The PDK used here is ASAP7 with modified .lib files: the timing, capacitance and power values were changed, while the .lef, .gds and wire RC files are unchanged. All results below are for the modified .lib, and differ from what the original PDK gives.

$ cat config.mk
export PLATFORM = asap7
export DESIGN_NAME = mem_arbiter
export DESIGN_NICKNAME = d
export VERILOG_FILES = /design/src/rtl/mem_arbiter.sv
export SDC_FILE = /design/constraint.sdc
export NUM_CORES = 1
export LEC_CHECK = 0
export ABC_CLOCK_PERIOD_IN_PS = 470
export BC_NLDM_LIB_FILES = /design/modified/asap7sc7p5t_AO_RVT_FF_nldm_211120.lib /design/modified/asap7sc7p5t_INVBUF_RVT_FF_nldm_220122.lib /design/modified/asap7sc7p5t_OA_RVT_FF_nldm_211120.lib /design/modified/asap7sc7p5t_SIMPLE_RVT_FF_nldm_211120.lib /design/modified/asap7sc7p5t_SEQ_RVT_FF_nldm_220123.lib
export BUFFER_PORTS_ARGS = -buffer_cell BUFx4_ASAP7_75t_R
export CAP_MARGIN = 20
export CORE_ASPECT_RATIO = 1.25
export CORE_UTILIZATION = 35
export CORNER = BC
export DETAILED_ROUTE_END_ITERATION = 8
export PLACE_DENSITY = 0.62
export SLEW_MARGIN = 20
export SYNTH_ARGS = -nofsm -noshare
export SYNTH_HDL_FRONTEND = slang
export SYNTH_SLANG_ARGS = --single-unit
$ cat constraint.sdc
# times in ps, capacitances in fF
create_clock -name clk -period 470 [get_ports clk]
set_input_delay 47 -clock clk [delete_from_list [all_inputs] [get_ports clk]]
set_output_delay 47 -clock clk [all_outputs]
set_load 1 [all_outputs]
$ cat src/rtl/mem_arbiter.sv
// Two-requester page-memory arbiter with round-robin grants and prioritised
// memory load/save strobes; one registered decision per clock.
`timescale 1ns/1ps
module mem_arbiter #(
    parameter int ADDR_W = 6,
    parameter int DATA_W = 25
) (
    input  logic              clk,
    input  logic              rst_n,
    input  logic              req0,
    input  logic              req1,
    input  logic              wr0,
    input  logic              wr1,
    input  logic [ADDR_W-1:0] page0,
    input  logic [ADDR_W-1:0] page1,
    input  logic [DATA_W-1:0] wdata0,
    input  logic [DATA_W-1:0] wdata1,
    output logic              gnt0,
    output logic              gnt1,
    output logic              rvalid,
    output logic              rid,
    output logic [DATA_W-1:0] rdata,
    input  logic              load_req,
    input  logic              save_req,
    output logic              busy,
    output logic              mem_write,
    output logic              mem_load,
    output logic              mem_save,
    output logic [ADDR_W-1:0] mem_page,
    output logic [DATA_W-1:0] mem_data,
    input  logic [DATA_W-1:0] mem_out,
    output logic [1:0]        state_dbg
);

    // Handshake: a requester holds req/wr/page/wdata stable until it sees its
    // one-cycle gnt; the request is consumed at the edge that ends that cycle.
    typedef enum logic [1:0] {ST_IDLE, ST_ACCESS, ST_LOAD, ST_SAVE} state_t;

    state_t              state_q, state_d;
    logic                gid_q, gid_d;
    logic                last_q, last_d;
    logic                load_pend_q, load_pend_d;
    logic                save_pend_q, save_pend_d;
    logic                wr_q, wr_d;
    logic [ADDR_W-1:0]   page_q, page_d;
    logic [DATA_W-1:0]   data_q, data_d;
    logic                rvalid_q, rvalid_d;
    logic                rid_q, rid_d;
    logic [DATA_W-1:0]   rdata_q, rdata_d;
    logic                elig0, elig1, pick1;

    assign gnt0      = (state_q == ST_ACCESS) & ~gid_q;
    assign gnt1      = (state_q == ST_ACCESS) &  gid_q;
    assign mem_load  = (state_q == ST_LOAD);
    assign mem_save  = (state_q == ST_SAVE);
    assign mem_write = wr_q;
    assign mem_page  = page_q;
    assign mem_data  = data_q;
    assign rvalid    = rvalid_q;
    assign rid       = rid_q;
    assign rdata     = rdata_q;
    assign busy      = load_pend_q | save_pend_q | mem_load | mem_save;
    assign state_dbg = state_q;

    assign elig0 = req0 & ~gnt0;
    assign elig1 = req1 & ~gnt1;
    // With both eligible, requester 1 wins only if requester 0 was granted last.
    assign pick1 = elig1 & (~elig0 | ~last_q);

    always_comb begin
        state_d     = ST_IDLE;
        gid_d       = gid_q;
        last_d      = last_q;
        load_pend_d = load_pend_q | load_req;
        save_pend_d = save_pend_q | save_req;
        wr_d        = 1'b0;
        page_d      = page_q;
        data_d      = data_q;
        rvalid_d    = 1'b0;
        rid_d       = rid_q;
        rdata_d     = rdata_q;

        if (load_pend_q) begin
            state_d     = ST_LOAD;
            load_pend_d = 1'b0;
        end else if (save_pend_q) begin
            state_d     = ST_SAVE;
            save_pend_d = 1'b0;
        end else if (elig0 | elig1) begin
            state_d = ST_ACCESS;
            gid_d   = pick1;
            last_d  = pick1;
            wr_d    = pick1 ? wr1 : wr0;
            page_d  = pick1 ? page1 : page0;
            data_d  = pick1 ? wdata1 : wdata0;
        end

        if (state_q == ST_ACCESS && !wr_q) begin
            rvalid_d = 1'b1;
            rid_d    = gid_q;
            rdata_d  = mem_out;
        end
    end

    always_ff @(posedge clk or negedge rst_n) begin
        if (!rst_n) begin
            state_q     <= ST_IDLE;
            gid_q       <= 1'b0;
            last_q      <= 1'b1;
            load_pend_q <= 1'b0;
            save_pend_q <= 1'b0;
            wr_q        <= 1'b0;
            page_q      <= '0;
            data_q      <= '0;
            rvalid_q    <= 1'b0;
            rid_q       <= 1'b0;
            rdata_q     <= '0;
        end else begin
            state_q     <= state_d;
            gid_q       <= gid_d;
            last_q      <= last_d;
            load_pend_q <= load_pend_d;
            save_pend_q <= save_pend_d;
            wr_q        <= wr_d;
            page_q      <= page_d;
            data_q      <= data_d;
            rvalid_q    <= rvalid_d;
            rid_q       <= rid_d;
            rdata_q     <= rdata_d;
        end
    end

endmodule

$ cat asap7_excerpts/config.mk
# From asap7/config.mk (excerpt)
# A value set with ?= is a default, which the design's own settings replace.
export DONT_USE_CELLS          = *x1p*_ASAP7* *xp*_ASAP7*
export DONT_USE_CELLS          += SDF* ICG*
export IO_PLACER_H             ?= M4
export IO_PLACER_V             ?= M5
export PLACE_DENSITY ?= 0.60
export MIN_ROUTING_LAYER       ?= M2
export MIN_CLK_ROUTING_LAYER   ?= M4
export MAX_ROUTING_LAYER       ?= M7
$ cat asap7_excerpts/tech.lef
# From asap7/lef/asap7_tech_1x_201209.lef (excerpt)
LAYER M2
  TYPE ROUTING ;
  DIRECTION HORIZONTAL ;
  WIDTH 0.018 ;
  PITCH 0.045 0.036 ;
END M2
LAYER M3
  TYPE ROUTING ;
  DIRECTION VERTICAL ;
  PITCH 0.036 ;
  WIDTH 0.018 ;
END M3
LAYER M4
  TYPE ROUTING ;
  DIRECTION HORIZONTAL ;
  PITCH 0.048 ;
  WIDTH 0.024 ;
END M4
LAYER M5
  TYPE ROUTING ;
  DIRECTION VERTICAL ;
  PITCH 0.048 ;
  WIDTH 0.024 ;
END M5
LAYER M6
  TYPE ROUTING ;
  DIRECTION HORIZONTAL ;
  PITCH 0.064 ;
  WIDTH 0.032 ;
END M6
LAYER M7
  TYPE ROUTING ;
  DIRECTION VERTICAL ;
  PITCH 0.064 ;
  WIDTH 0.032 ;
  TYPE ROUTING ;
  DIRECTION VERTICAL ;
END M7
# From asap7/lef/asap7sc7p5t_28_R_1x_220121a.lef (excerpt)
SITE asap7sc7p5t
  CLASS CORE ;
  SIZE 0.054 BY 0.270 ;
END asap7sc7p5t
$ cat asap7_excerpts/setRC.tcl
# From asap7/setRC.tcl (excerpt)
# Resistance in kohm and capacitance in fF, per um of wire. Final timing uses extracted values instead.
set_layer_rc -layer M2 -resistance 4.62311E-02 -capacitance 1.84542E-01
set_layer_rc -layer M3 -resistance 3.63251E-02 -capacitance 1.53955E-01
set_layer_rc -layer M4 -resistance 2.03083E-02 -capacitance 1.89434E-01
set_layer_rc -layer M5 -resistance 1.93005E-02 -capacitance 1.71593E-01
set_layer_rc -layer M6 -resistance 1.18619E-02 -capacitance 1.76146E-01
set_layer_rc -layer M7 -resistance 1.25311E-02 -capacitance 1.47030E-01
set_wire_rc -signal -resistance 3.23151E-02 -capacitance 1.73323E-01
set_wire_rc -clock -resistance 5.13971E-02 -capacitance 1.44549E-01
$ cat asap7_excerpts/modified/cells.lib
/* modified .lib (not the original values) */
/* An excerpt, not the whole library; the values are the modified ones that the flow read. It holds,
   for a selection of cell families, the type with the most total area after synthesis (run 1). It
   also covers part of the worst setup path after layout (run 1). Delay tables are given for some
   arcs of that path, cut to the rows and columns near its slews and loads. Where several tables fit
   an arc's edges, the slowest sets its delay; tables that set no delay on this path are left out.
   Further tables are examples, with their first few index points only. Units and nominal
   conditions, the same in each file, are given once. Everything else is left out. */
/* /design/modified/asap7sc7p5t_AO_RVT_FF_nldm_211120.lib (modified) */
library (asap7sc7p5t_AO_RVT_FF_nldm_211120) {
  delay_model : table_lookup;
  capacitive_load_unit (1,ff);
  leakage_power_unit : "1pW";
  time_unit : "1ps";
  voltage_unit : "1V";
  input_threshold_pct_fall : 50;
  input_threshold_pct_rise : 50;
  nom_voltage : 0.77;
  output_threshold_pct_fall : 50;
  output_threshold_pct_rise : 50;
  slew_lower_threshold_pct_fall : 10;
  slew_lower_threshold_pct_rise : 10;
  slew_upper_threshold_pct_fall : 90;
  slew_upper_threshold_pct_rise : 90;
  lu_table_template (delay_template_7x7_x1) {
    variable_1 : input_net_transition;
    variable_2 : total_output_net_capacitance;
  }
  power_lut_template (power_template_7x7_x1) {
    variable_1 : input_transition_time;
    variable_2 : total_output_net_capacitance;
  }
  cell (AOI21x1_ASAP7_75t_R) {
    area : 0.11664;
    pin (Y) {
      direction : output;
      function : "(!A1 * !B) + (!A2 * !B)";
      timing () {
        related_pin : "B";
        timing_sense : negative_unate;
        timing_type : combinational;
        when : "(A1 * !A2)";
        cell_rise (delay_template_7x7_x1) {
          index_1 ("20, 40, 80");
          index_2 ("0.72, 1.44");
          values ( \
            "17.2809, 20.9206", \
            "22.1254, 26.9096", \
            "28.7338, 34.7714" \
          );
        }
      }
    }
    pin (A1) {
      direction : input;
      capacitance : 1.2026;
    }
    pin (A2) {
      direction : input;
      capacitance : 1.05708;
    }
    pin (B) {
      direction : input;
      capacitance : 1.20437;
    }
  }
  cell (AOI221x1_ASAP7_75t_R) {
    area : 0.20412;
    leakage_power () {
      value : 85.0706;
    }
    pin (Y) {
      direction : output;
      function : "(!A1 * !B1 * !C) + (!A1 * !B2 * !C) + (!A2 * !B1 * !C) + (!A2 * !B2 * !C)";
      timing () {
        related_pin : "A2";
        timing_sense : negative_unate;
        timing_type : combinational;
        when : "(A1 * !B1 * !B2 * !C)";
        cell_fall (delay_template_7x7_x1) {
          index_1 ("80, 160");
          index_2 ("1.44, 2.88");
          values ( \
            "40.9734, 51.7137", \
            "52.8701, 66.104" \
          );
        }
      }
      internal_power () {
        related_pin : "C";
        when : "(!A1 * !A2 * !B1 * !B2)";
        rise_power (power_template_7x7_x1) {
          index_1 ("5, 10, 20");
          index_2 ("0.72, 1.44");
          values ( \
            "0.174056, 0.176177", \
            "0.169804, 0.171997", \
            "0.169279, 0.170897" \
          );
        }
      }
    }
    pin (A1) {
      direction : input;
      capacitance : 0.946393;
    }
    pin (A2) {
      direction : input;
      capacitance : 0.901818;
    }
    pin (B1) {
      direction : input;
      capacitance : 0.948716;
    }
    pin (B2) {
      direction : input;
      capacitance : 0.909082;
    }
    pin (C) {
      direction : input;
      capacitance : 0.924741;
    }
  }
}
/* /design/modified/asap7sc7p5t_INVBUF_RVT_FF_nldm_220122.lib (modified) */
library (asap7sc7p5t_INVBUF_RVT_FF_nldm_211120) {
  lu_table_template (delay_template_7x7_x1) {
    variable_1 : input_net_transition;
    variable_2 : total_output_net_capacitance;
  }
  cell (BUFx3_ASAP7_75t_R) {
    area : 0.08748;
    leakage_power () {
      value : 215.267;
    }
    pin (Y) {
      direction : output;
      function : "A";
      timing () {
        related_pin : "A";
        timing_sense : positive_unate;
        timing_type : combinational;
        cell_rise (delay_template_7x7_x1) {
          index_1 ("40, 80");
          index_2 ("11.52, 23.04, 46.08");
          values ( \
            "36.7711, 49.5734, 75.0935", \
            "42.8071, 55.6863, 81.2123" \
          );
        }
      }
    }
    pin (A) {
      direction : input;
      capacitance : 0.575616;
    }
  }
  cell (INVx1_ASAP7_75t_R) {
    area : 0.04374;
    leakage_power () {
      value : 45.3365;
    }
    pin (Y) {
      direction : output;
      function : "!A";
    }
    pin (A) {
      direction : input;
      capacitance : 0.574321;
    }
  }
  cell (INVx4_ASAP7_75t_R) {
    area : 0.08748;
    pin (Y) {
      direction : output;
      function : "!A";
      timing () {
        related_pin : "A";
        timing_sense : negative_unate;
        timing_type : combinational;
        cell_rise (delay_template_7x7_x1) {
          index_1 ("20, 40, 80");
          index_2 ("2.88, 5.76, 11.52");
          values ( \
            "14.7262, 19.9922, 28.1167", \
            "19.5152, 26.4722, 37.41", \
            "26.1564, 35.6576, 50.1737" \
          );
        }
      }
    }
    pin (A) {
      direction : input;
      capacitance : 2.17837;
    }
  }
}
/* /design/modified/asap7sc7p5t_OA_RVT_FF_nldm_211120.lib (modified) */
library (asap7sc7p5t_OA_RVT_FF_nldm_211120) {
  lu_table_template (delay_template_7x7_x1) {
    variable_1 : input_net_transition;
    variable_2 : total_output_net_capacitance;
  }
  cell (OA211x2_ASAP7_75t_R) {
    area : 0.11664;
    pin (Y) {
      direction : output;
      function : "(A1 * B * C) + (A2 * B * C)";
      timing () {
        related_pin : "A1";
        timing_sense : positive_unate;
        timing_type : combinational;
        cell_rise (delay_template_7x7_x1) {
          index_1 ("10, 20, 40, 80");
          index_2 ("1.44, 2.88");
          values ( \
            "21.4021, 24.2745", \
            "24.2175, 27.1597", \
            "28.8414, 31.8245", \
            "34.9833, 37.9738" \
          );
        }
      }
    }
    pin (A1) {
      direction : input;
      capacitance : 0.524931;
    }
    pin (A2) {
      direction : input;
      capacitance : 0.553306;
    }
    pin (B) {
      direction : input;
      capacitance : 0.423906;
    }
    pin (C) {
      direction : input;
      capacitance : 0.433843;
    }
  }
  cell (OA21x2_ASAP7_75t_R) {
    area : 0.10206;
    leakage_power () {
      value : 219.027;
    }
    pin (Y) {
      direction : output;
      function : "(A1 * B) + (A2 * B)";
    }
    pin (A1) {
      direction : input;
      capacitance : 0.599806;
    }
    pin (A2) {
      direction : input;
      capacitance : 0.629035;
    }
    pin (B) {
      direction : input;
      capacitance : 0.617231;
    }
  }
}
/* /design/modified/asap7sc7p5t_SIMPLE_RVT_FF_nldm_211120.lib (modified) */
library (asap7sc7p5t_SIMPLE_RVT_FF_nldm_250407) {
  lu_table_template (delay_template_7x7) {
    variable_1 : input_net_transition;
    variable_2 : total_output_net_capacitance;
  }
  power_lut_template (power_template_7x7) {
    variable_1 : input_transition_time;
    variable_2 : total_output_net_capacitance;
  }
  cell (AND2x2_ASAP7_75t_R) {
    area : 0.08748;
    cell_leakage_power : 143.482;
    leakage_power () {
      value : 143.482;
    }
    pin (Y) {
      direction : output;
      function : "(A * B)";
      timing () {
        related_pin : "A";
        timing_sense : positive_unate;
        timing_type : combinational;
        cell_rise (delay_template_7x7) {
          index_1 ("5, 10, 20");
          index_2 ("1.44, 2.88, 5.76");
          values ( \
            "15.5394, 18.2002, 22.7901", \
            "16.5766, 19.2349, 23.8187", \
            "18.4277, 21.1, 25.6975" \
          );
        }
      }
      internal_power () {
        related_pin : "B";
        rise_power (power_template_7x7) {
          index_1 ("5, 10");
          index_2 ("1.44, 2.88, 5.76");
          values ( \
            "0.433106, 0.447569, 0.461489", \
            "0.426557, 0.439198, 0.454528" \
          );
        }
      }
    }
    pin (A) {
      direction : input;
      capacitance : 0.616424;
    }
    pin (B) {
      direction : input;
      capacitance : 0.628942;
    }
  }
  cell (NAND2x1_ASAP7_75t_R) {
    area : 0.08748;
    cell_leakage_power : 205.924;
    leakage_power () {
      value : 205.924;
    }
    pin (Y) {
      direction : output;
      function : "(!A) + (!B)";
      timing () {
        related_pin : "A";
        timing_sense : negative_unate;
        timing_type : combinational;
        cell_rise (delay_template_7x7) {
          index_1 ("5, 10");
          index_2 ("0.72, 1.44, 2.88");
          values ( \
            "15.1221, 19.0265, 26.6161", \
            "18.3183, 22.246, 29.8873" \
          );
        }
      }
    }
    pin (A) {
      direction : input;
      capacitance : 0.938713;
    }
    pin (B) {
      direction : input;
      capacitance : 0.940078;
    }
  }
  cell (NOR2x1_ASAP7_75t_R) {
    area : 0.08748;
    cell_leakage_power : 91.7458;
    leakage_power () {
      value : 91.7458;
    }
    pin (Y) {
      direction : output;
      function : "(!A * !B)";
      timing () {
        related_pin : "A";
        timing_sense : negative_unate;
        timing_type : combinational;
        cell_rise (delay_template_7x7) {
          index_1 ("5, 10");
          index_2 ("0.72, 1.44, 2.88");
          values ( \
            "13.3856, 17.1124, 24.4015", \
            "15.79, 19.6357, 26.9613" \
          );
        }
      }
    }
    pin (A) {
      direction : input;
      capacitance : 0.936918;
    }
    pin (B) {
      direction : input;
      capacitance : 0.949603;
    }
  }
  cell (OR2x2_ASAP7_75t_R) {
    area : 0.08748;
    cell_leakage_power : 252.046;
    leakage_power () {
      value : 252.046;
    }
    pin (Y) {
      direction : output;
      function : "(A) + (B)";
    }
    pin (A) {
      direction : input;
      capacitance : 0.419107;
    }
    pin (B) {
      direction : input;
      capacitance : 0.417591;
    }
  }
  cell (OR3x1_ASAP7_75t_R) {
    area : 0.08748;
    pin (Y) {
      direction : output;
      function : "(A) + (B) + (C)";
      timing () {
        related_pin : "C";
        timing_sense : positive_unate;
        timing_type : combinational;
        cell_rise (delay_template_7x7) {
          index_1 ("5, 10, 20, 40");
          index_2 ("5.76, 11.52");
          values ( \
            "34.1898, 55.2278", \
            "36.294, 57.3369", \
            "39.6314, 60.6736", \
            "43.9289, 65.0318" \
          );
        }
      }
    }
    pin (A) {
      direction : input;
      capacitance : 0.477197;
    }
    pin (B) {
      direction : input;
      capacitance : 0.447627;
    }
    pin (C) {
      direction : input;
      capacitance : 0.471776;
    }
  }
  cell (TIEHIx1_ASAP7_75t_R) {
    area : 0.04374;
    cell_leakage_power : 1.17619;
    leakage_power () {
      value : 1.17619;
    }
    pin (H) {
      direction : output;
      function : "1";
    }
  }
}
/* /design/modified/asap7sc7p5t_SEQ_RVT_FF_nldm_220123.lib (modified) */
library (asap7sc7p5t_SEQ_RVT_FF_nldm_220123) {
  lu_table_template (delay_template_7x7) {
    variable_1 : input_net_transition;
    variable_2 : total_output_net_capacitance;
  }
  power_lut_template (passive_power_template_7x1) {
    variable_1 : input_transition_time;
  }
  cell (DFFASRHQNx1_ASAP7_75t_R) {
    area : 0.37908;
    leakage_power () {
      value : 520.532;
    }
    pin (QN) {
      direction : output;
      function : "IQN";
      timing () {
        related_pin : "CLK";
        timing_sense : non_unate;
        timing_type : rising_edge;
        cell_fall (delay_template_7x7) {
          index_1 ("5, 10, 20, 40");
          index_2 ("5.76, 11.52, 23.04");
          values ( \
            "71.0513, 90.6264, 125.57", \
            "72.9854, 92.5597, 127.473", \
            "76.5198, 96.0907, 130.997", \
            "81.743, 101.326, 136.275" \
          );
        }
      }
    }
    pin (CLK) {
      direction : input;
      capacitance : 0.477994;
      internal_power () {
        when : "(!D * !RESETN * !SETN * !QN)";
        rise_power (passive_power_template_7x1) {
          index_1 ("5, 10");
          values ( \
            "0.277635, 0.273618" \
          );
        }
      }
    }
    pin (D) {
      direction : input;
      capacitance : 0.592258;
    }
    pin (RESETN) {
      direction : input;
      capacitance : 0.762764;
    }
    pin (SETN) {
      direction : input;
      capacitance : 1.10624;
    }
    ff (IQN,IQNN) {
      clear : "!SETN";
      clocked_on : "CLK";
      next_state : "!D";
      preset : "!RESETN";
    }
  }
}
# results with the modified .lib
# Word level (Yosys, flattened, before mapping)
# Index checks and enable logic that the tools add are counted.
# Widths: inputs -> output; s select.
# word_totals
reg_bits,65
output_inout_bits,66
in_bits,95
wordCells,49
# classes
n_reduce_logical,3
bitwise_logic,19
n_eq_ne,3
mux,13
# op_table
operator,count
$mux 25,1
$mux 1,9
$not 1->1,7
$or 1x1->1,7
$mux 6,1
$and 1x1->1,5
$eq 2x2->1 const B,2
$mux 2,2
$reduce_and 3->1,1
$eq 2x1->1 const B,1
$logic_and 1x1->1,1
$logic_not 1->1,1

# Longest topological paths before layout
# Gate-level depths: netlist (run 1).
# depth
word_depth,11
ltp_mapped,8
mapped_depth_nobuf,5

# Least setup slack after synthesis (run 1)
# Ideal clock, no wire load.
# synth_timing
kind,register to register
startpoint,register gid_q
endpoint,register data_q[23] (netlist: mem_data[23])
path_stages_with_launch,8
period_less_slack_ps,250.3
required_ps,449.3
t_arrival_ps,229.6
slack_ps,219.7
path_buffers,2
setup_time_ps,20.7
cell_sequence,DFFASRHQNx1 > NAND2x1 > OA21x2 > AO221x1 > BUFx6f > BUFx12f > AOI221x1 > AOI21x1
# synth_between
elab_chain_cells,8
word_cells_on_any_way,13
cone_classes,mux (1); bitwise (11); reduce/logical (1)
# synth_rtl
item,line_no,text
start: declaration,40,"logic gid_q, gid_d;"
start signal: assignment,120,gid_q <= gid_d;
$not 1->1,52,assign gnt0 = (state_q == ST_ACCESS) & ~gid_q;
$and 1x1->1,52,
$not 1->1,65,assign elig0 = req0 & ~gnt0;
$and 1x1->1,65,
$not 1->1,68,assign pick1 = elig1 & (~elig0 | ~last_q);
$or 1x1->1,68,
$and 1x1->1,68,
$mux 25,95,data_d = pick1 ? wdata1 : wdata0;
end signal: assignment,126,data_q <= data_d;
end: declaration,46,"logic [DATA_W-1:0] data_q, data_d;"
# Several ways; a longest one is shown, not always the timed one.
# A chain may end at the register's enable or synchronous reset.

# Worst setup path after layout (run 1)
# layout_timing
startpoint,register state_q[1] (netlist: state_dbg[1])
endpoint,register page_q[4] (netlist: mem_page[4])
# layout_between
elab_chain_cells,8
word_cells_on_any_way,13
cone_classes,eq/ne (1); mux (1); bitwise (10); reduce/logical (1)
# layout_rtl
item,line_no,text
start: declaration,39,"state_t state_q, state_d;"
start signal: assignment,119,state_q <= state_d;
$eq 2x1->1 (*),"52, 53",
$and 1x1->1,52,
$not 1->1,65,
$and 1x1->1,65,
$not 1->1,68,
$or 1x1->1,68,
$and 1x1->1,68,
$mux 6,94,page_d = pick1 ? page1 : page0;
end signal: assignment,125,page_q <= page_d;
end: declaration,45,"logic [ADDR_W-1:0] page_q, page_d;"
# Every way passes the cells marked *; elsewhere a longest branch is shown, timed or not.

# Cells and area after synthesis (run 1), for the excerpt's cell types
# synth_cells_by_type
lib_cell,count,total_area_um2
DFFASRHQNx1,65,24.640
AOI221x1,31,6.328
AND2x2,57,4.986
AOI21x1,32,3.732
INVx1,65,2.843
BUFx3,9,0.787
OA21x2,6,0.612
NAND2x1,4,0.350
NOR2x1,3,0.262
OR2x2,3,0.262
INVx4,2,0.175
OR3x1,2,0.175
OA211x2,1,0.117
TIEHIx1,1,0.044
other types (11),48,4.841
all cells,329,50.155

# Cell delays on the worst setup path of the routed design (run 1)
# Loads are pin plus wire capacitance. Wire resistance can move a delay away from a plain table lookup.
# layout_launch
kind,register to register
launch_clock_arrival_ps,55.8
# layout_arcs
lib_cell,pins,edge_in_out,wire_delay_in_ps,input_transition_ps,fanout,output_load_fF,cell_delay_ps,out_arrival_ps
DFFASRHQNx1,CLK -> QN,rise -> fall,0.0,18.9,6,6.90,79.8,135.6
INVx4,A -> Y,fall -> rise,0.5,59.7,4,2.61,22.0,158.0
OA211x2,A1 -> Y,rise -> rise,0.1,26.6,2,2.74,28.2,186.3
OR3x1,C -> Y,rise -> rise,0.3,15.4,8,8.68,47.2,233.9
BUFx3,A -> Y,rise -> rise,2.2,79.4,27,27.50,57.5,293.6
AOI221x1,A2 -> Y,rise -> fall,6.2,81.1,1,1.49,41.4,341.2
AOI21x1,B -> Y,fall -> rise,0.2,51.3,1,0.73,24.0,365.4
# layout_path_end
t_arrival_ps,365.5
required_ps,508.2
slack_ps,142.7

# results with the modified .lib
==> results of run 1 <==
==> worst max-delay path by stage <==
stage / startpoint / to / depth (start not counted)
after floorplan: gid_q / mem_data[23] / 7
after global placement: req1 / mem_data[22] / 6
after detailed placement: req1 / mem_data[22] / 6
after CTS: state_dbg[1] / mem_data[22] / 6
after global routing: gid_q / mem_page[3] / 6
final: state_dbg[1] / mem_page[4] / 6
==> cell usage after synthesis <==
master / n / area share
DFFASRHQNx1: 65 / 0.49
OR3x1: 2 / 0.0035
AOI221x1: 31 / 0.13
BUFx6f: 5 / 0.015
AND3x1: 2 / 0.0035
BUFx2: 8 / 0.012
INVx3: 2 / 0.0029
OA211x2: 1 / 0.0023
OR2x2: 3 / 0.0052
NAND2x2: 1 / 0.0029
BUFx12f: 1 / 0.0052
AO21x1: 25 / 0.044
NOR2x1: 3 / 0.0052
NAND2x1: 4 / 0.0070
OA21x2: 6 / 0.012
INVx1: 65 / 0.057
INVx4: 2 / 0.0035
TIEHIx1: 1 / 0.00087
AND3x4: 1 / 0.0041
AOI21x1: 32 / 0.074
BUFx4f: 1 / 0.0023
BUFx3: 9 / 0.016
AOI22x1: 1 / 0.0029
AO221x1: 1 / 0.0029
AND2x2: 57 / 0.099
==> cell families (layout without fill, tap and decap cells) <==
kind of cell / after synthesis / in the layout / synth area share
simple gates: 73 / 73 / 0.131
compound gates: 97 / 97 / 0.265
flops: 65 / 65 / 0.491
buf+inv: 93 / 251 / 0.112
other cells: 1 / 65 / 0.000872
==> flip-flops by register name, summed over array words and instances (netlist names) <==
register,cells
gid_q,1
last_q,1
load_pend_q,1
mem_data,25
mem_page,6
mem_write,1
rdata,25
rid,1
rvalid,1
save_pend_q,1
state_dbg,2
==> layer usage <==
metal  vias up  share of wire  GRT usage
M3         238           0.44      0.135
M6           0              0          0
M7           -              0          0
M5           0          0.062     0.0305
M4          68           0.12     0.0415
M1        1433              -          -
M2        1930           0.37      0.154
==> power by group <==
group	switching [uW]	leakage, uW	internal, uW	total [uW]
Combinational	191	0.0423	150	340
Clock	68.0	0.00162	29.4	97.4
Sequential	58.7	0.0210	291	350
==> area by class of cell <==
| type | instances | area (um2) |
|---|---|---|
| clock inverters | 4 | 0.292 |
| clock buffers | 12 | 1.14 |
| flip-flops and latches | 65 | 24.6 |
| inverters | 69 | 3.16 |
| well taps | 98 | 2.86 |
| tie cells | 65 | 2.84 |
| fillers | 785 | 69.0 |
| repair buffers | 166 | 16.9 |
| multi-input cells | 170 | 19.9 |
==> through the flow <==
stage	hold slack (ps)	total power [uW]
after floorplan	14.5	553
after global placement	52.7	697
after detailed placement	52.7	701
after CTS	6.67	798
after global routing	4.41	830
final	7.95	788
==> results.json, run 1 <==
{
  "path_cells": "INVx4 > OA211x2 > OR3x1 > BUFx3 > AOI221x1 > AOI21x1",
  "ys_warn_count": 1,
  "fmax_ghz": 3.06,
  "period_needed_ps": 327,
  "die_x_um": 12.7,
  "r2r_cells": 6,
  "r2r_slack_ps": 143,
  "hpwl_um": 908,
  "layout_commonest_cell": "BUFx4",
  "crit_buf_inv": 2,
  "synth.avg_cell_area_um2": 0.152,
  "first_pass_iters": 4,
  "slowest_delay_ps": 80,
  "finalHoldViolCount": 0,
  "hp-class": "in2reg",
  "powerDensity_nw_per_um2": 11000,
  "r2r_start": "state_dbg[1]",
  "h-tree-depth": 3,
  "routabilityCongestion": 0.552,
  "finalSetupTns_ps": 0,
  "layout.cells.non_filler": 649,
  "hold_buffers": 0,
  "syn_inst": 329,
  "cp.required_ps": 508,
  "num_vias": 3669,
  "drc": 0,
  "post_drt_wl_per_cell_um": 1.74,
  "min_from": "load_req",
  "path_clk_slew_ps": 19,
  "final_cell_area_um2": 71.7,
  "synth-seq-area-share": 0.491,
  "drive_above_1_share": 0.466,
  "fin_util": 0.510,
  "wl_m3_um": 500,
  "final_net_count": 641,
  "maxSlewViolCount": 0,
  "fin_worst_skew_ps": 3.03,
  "place_area_um2": 70.3,
  "cp-end-kind": "register",
  "cts_resized": 0,
  "ys_ff_latch": 65,
  "vias_per_cell": 5.65,
  "rsz0062_at_grt": "false",
  "timing.rr.end": "mem_page[4]",
  "syn_to_final_growth_pct": 43.1,
  "rows": 49,
  "numPortBuffers": 160,
  "drt_iter0_drc": 53,
  "dp_cells": 633,
  "grt.overflow.total": 0,
  "wl_m4_um": 139,
  "diodes": 0,
  "dieArea_um2": 195,
  "grt_pass1_wl_um": 1820,
  "cts_tree": "done",
  "final_cell_mix": "169 x BUFx4, 65 x INVx1, 65 x DFFASRHQNx1, 65 x TIEHIx1, 57 x AND2x2",
  "dp_worst_setup_slack_ps": 118,
  "arrival_ps": 365,
  "cp_top_family": "compound AO/OA/AOI/OAI gates",
  "cts.sink_count": 65,
  "insertion_delay_ps": 56,
  "synth_area_um2": 50.2,
  "grt_max_degree": 66,
  "cap_viol_max_count": 0,
  "fp.coreArea_um2": 141,
  "numCtsBuffers": 9,
  "io_pins": 161,
  "postCtsSetupRepairBufs": 0,
  "postRouteAntennaNets": 0,
  "m2Wirelength_um": 418,
  "synth_cell_types": 25,
  "relSlewSlack": 0.536,
  "first_global_vias": 3739,
  "critical_path_class": "reg2reg",
  "p_leak_uw": 0.0650,
  "setup_viol": 0,
  "holdPathStages": 2,
  "vdd_drop_max_uv": 3520,
  "crit_path_start_kind": "register",
  "routed_wl_um": 1130,
  "crit_fanout": 27,
  "die_h_um": 15.4,
  "hold-path-endpoint": "load_pend_q",
  "worstMarginPinSlew_ps": 148,
  "worst_slack_ps": 143,
  "start_util": 0.356,
  "clock_path_buffers": 2,
  "status": "complete, no violations",
  "clockRootBuffer": "BUFx4",
  "gr-usage-all-layers": 0.0730,
  "slowest_stage": "DFFASRHQNx1",
  "finalCritPeriodShare": 0.696
}
Power figures use the tool's default switching activity.
==> inputs of run 2 (changes only) <==
Settings changed: ABC_CLOCK_PERIOD_IN_PS 470 to 280, PLACE_DENSITY 0.62 to 0.64.
Clock period 470 ps to 280 ps, I/O delays scaled along.
# results with the modified .lib
==> run 2 against run 1 <==
  * Count of clock-buffer cells in the layout rose by 1
  * Combinational power increased by 73%
  * Critical path depth unchanged
  * Via count increased by 5.1%
  * Register-to-register slack worse by 130 ps
  * Setup slack worse by 130 ps
  * Maximum frequency up 21%
  * Non-clock buffer count rose by 40
  * Final area increased by 5.3%
  * Final cell count rose by 6.2%
  * First-iteration DRC count increased by 34%
  * Routed wire length is 0.71% higher
==> results.json, run 2 (synthesized netlist as in run 1, its figures left out) <==
{
  "rows": 49,
  "cts_resized": 0,
  "clock_path_buffers": 2,
  "final_cell_area_um2": 75.5,
  "vdd_drop_max_uv": 6270,
  "vias_per_cell": 5.60,
  "postRouteAntennaNets": 0,
  "layout.cells.non_filler": 689,
  "finalHoldViolCount": 0,
  "numCtsBuffers": 9,
  "rsz0062_at_grt": "false",
  "p_leak_uw": 0.0698,
  "layout_commonest_cell": "BUFx4",
  "cap_viol_max_count": 0,
  "first_global_vias": 3883,
  "clockRootBuffer": "BUFx4",
  "timing.rr.end": "mem_data[17]",
  "crit_end": "mem_data[17]",
  "diodes": 0,
  "final_net_count": 681,
  "routabilityCongestion": 0.548,
  "dp_cells": 639,
  "maxSlewViolCount": 0,
  "finalSetupTns_ps": 0,
  "cts_tree": "done",
  "h-tree-depth": 3,
  "insertion_delay_ps": 56,
  "start_util": 0.356,
  "path_clk_slew_ps": 20,
  "period_needed_ps": 270,
  "arrival_ps": 308,
  "critical_path_class": "reg2reg",
  "die_x_um": 12.7,
  "grt.overflow.total": 0,
  "r2r_start": "gid_q",
  "n_fill_cell": 747,
  "worstMarginPinSlew_ps": 149,
  "r2r_cells": 6,
  "routed_wl_um": 1140,
  "cp-end-kind": "register",
  "drt_iter0_drc": 71,
  "num_vias": 3857,
  "drc": 0,
  "powerDensity_nw_per_um2": 18200,
  "postCtsSetupRepairBufs": 0,
  "status": "complete, no violations",
  "crit_fanout": 35,
  "hpwl_um": 898,
  "numPortBuffers": 160,
  "r2r_slack_ps": 10,
  "syn_to_final_growth_pct": 50.6,
  "crit_path_start": "gid_q",
  "cts.sink_count": 65,
  "fmax_ghz": 3.71,
  "cp.required_ps": 319,
  "grt_max_degree": 66,
  "m2Wirelength_um": 417,
  "die_h_um": 15.4,
  "io_pins": 161,
  "crit_path_start_kind": "register",
  "drive_above_1_share": 0.503,
  "relSlewSlack": 0.536,
  "gr-usage-all-layers": 0.0729,
  "wl_m3_um": 545,
  "final_cell_mix": "169 x BUFx4, 65 x INVx1, 65 x DFFASRHQNx1, 65 x TIEHIx1, 57 x AND2x2",
  "wl_m4_um": 108,
  "first_pass_iters": 2,
  "finalCritPeriodShare": 0.963,
  "place_area_um2": 71.0,
  "fp.coreArea_um2": 141,
  "post_drt_wl_per_cell_um": 1.65,
  "dieArea_um2": 195,
  "dr.max_layer_used": "M5",
  "fin_worst_skew_ps": 3.38,
  "setup_viol": 0,
  "hp-class": "in2async",
  "grt_pass1_wl_um": 1810
}
## run 2: cell count changes in the layout (fill, tap and decap cells not counted), sizes merged
cell	delta
BUF	+41
INV	-1
## run 2: layout make-up
class / instances / area (um2) / share of cell area
well taps: 98 / 2.86 / 0.0378
tie cells: 65 / 2.84 / 0.0376
inverters: 69 / 3.16 / 0.0419
clock inverters: 3 / 0.233 / 0.00309
multi-input cells: 170 / 19.9 / 0.264
clock buffers: 13 / 1.79 / 0.0237
flip-flops and latches: 65 / 24.6 / 0.326
repair buffers: 206 / 20.1 / 0.266
## run 2: worst max-delay path, cell delays in order (launching register included)
cell         delay, ps
DFFASRHQNx1         61
NAND2x1             28
OA21x2              22
AO221x2             37
BUFx6f              34
AOI221x1            34
AOI21x1             23
## run 2: timing repair
action | CTS | global route
endpoints found under the hold margin | 91 | 1
hold buffers | 33 | 1
setup endpoints to repair | 0 | 0
## run 2: metrics by stage
step	setup slack [ps]	power [uW]	hold WS, ps	utilization
6_report	10.3	1380	0.651	0.537
4_1_cts	17.3	1390	0.945	0.536
3_3_place_gp	22.0	1180	50.9	0.505
5_1_grt	7.26	1440	0.609	0.537
2_1_floorplan	29.7	928	-4.50	-
3_5_place_dp	22.0	1180	51.3	0.505
## run 2: worst min-delay path by stage
stage | start | endpoint | slack [ps] | depth (start not counted)
3_5_place_dp | load_req | load_pend_q | 51 | 2
2_1_floorplan | rst_n | last_q | -4 | 0
6_report | rst_n | rdata[23] | 0.7 | 2
4_1_cts | wdata0[7] | mem_data[7] | 0.9 | 3
5_1_grt | load_req | load_pend_q | 0.6 | 3
3_3_place_gp | load_req | load_pend_q | 51 | 2
## run 2: metal layers
metal,vias to the layer above,track usage
M3,232,0.142
M4,78,0.0318
M6,0,0
M1,1513,-
M5,0,0.0305
M2,2034,0.155
M7,-,0
## run 2: report_power, final
| part | internal (uW) | total (uW) | switching, uW |
|---|---|---|---|
| registers | 488 | 583 | 94.8 |
| clock network | 82.9 | 205 | 122 |
| logic | 262 | 589 | 328 |
| total | 833 | 1380 | 545 |
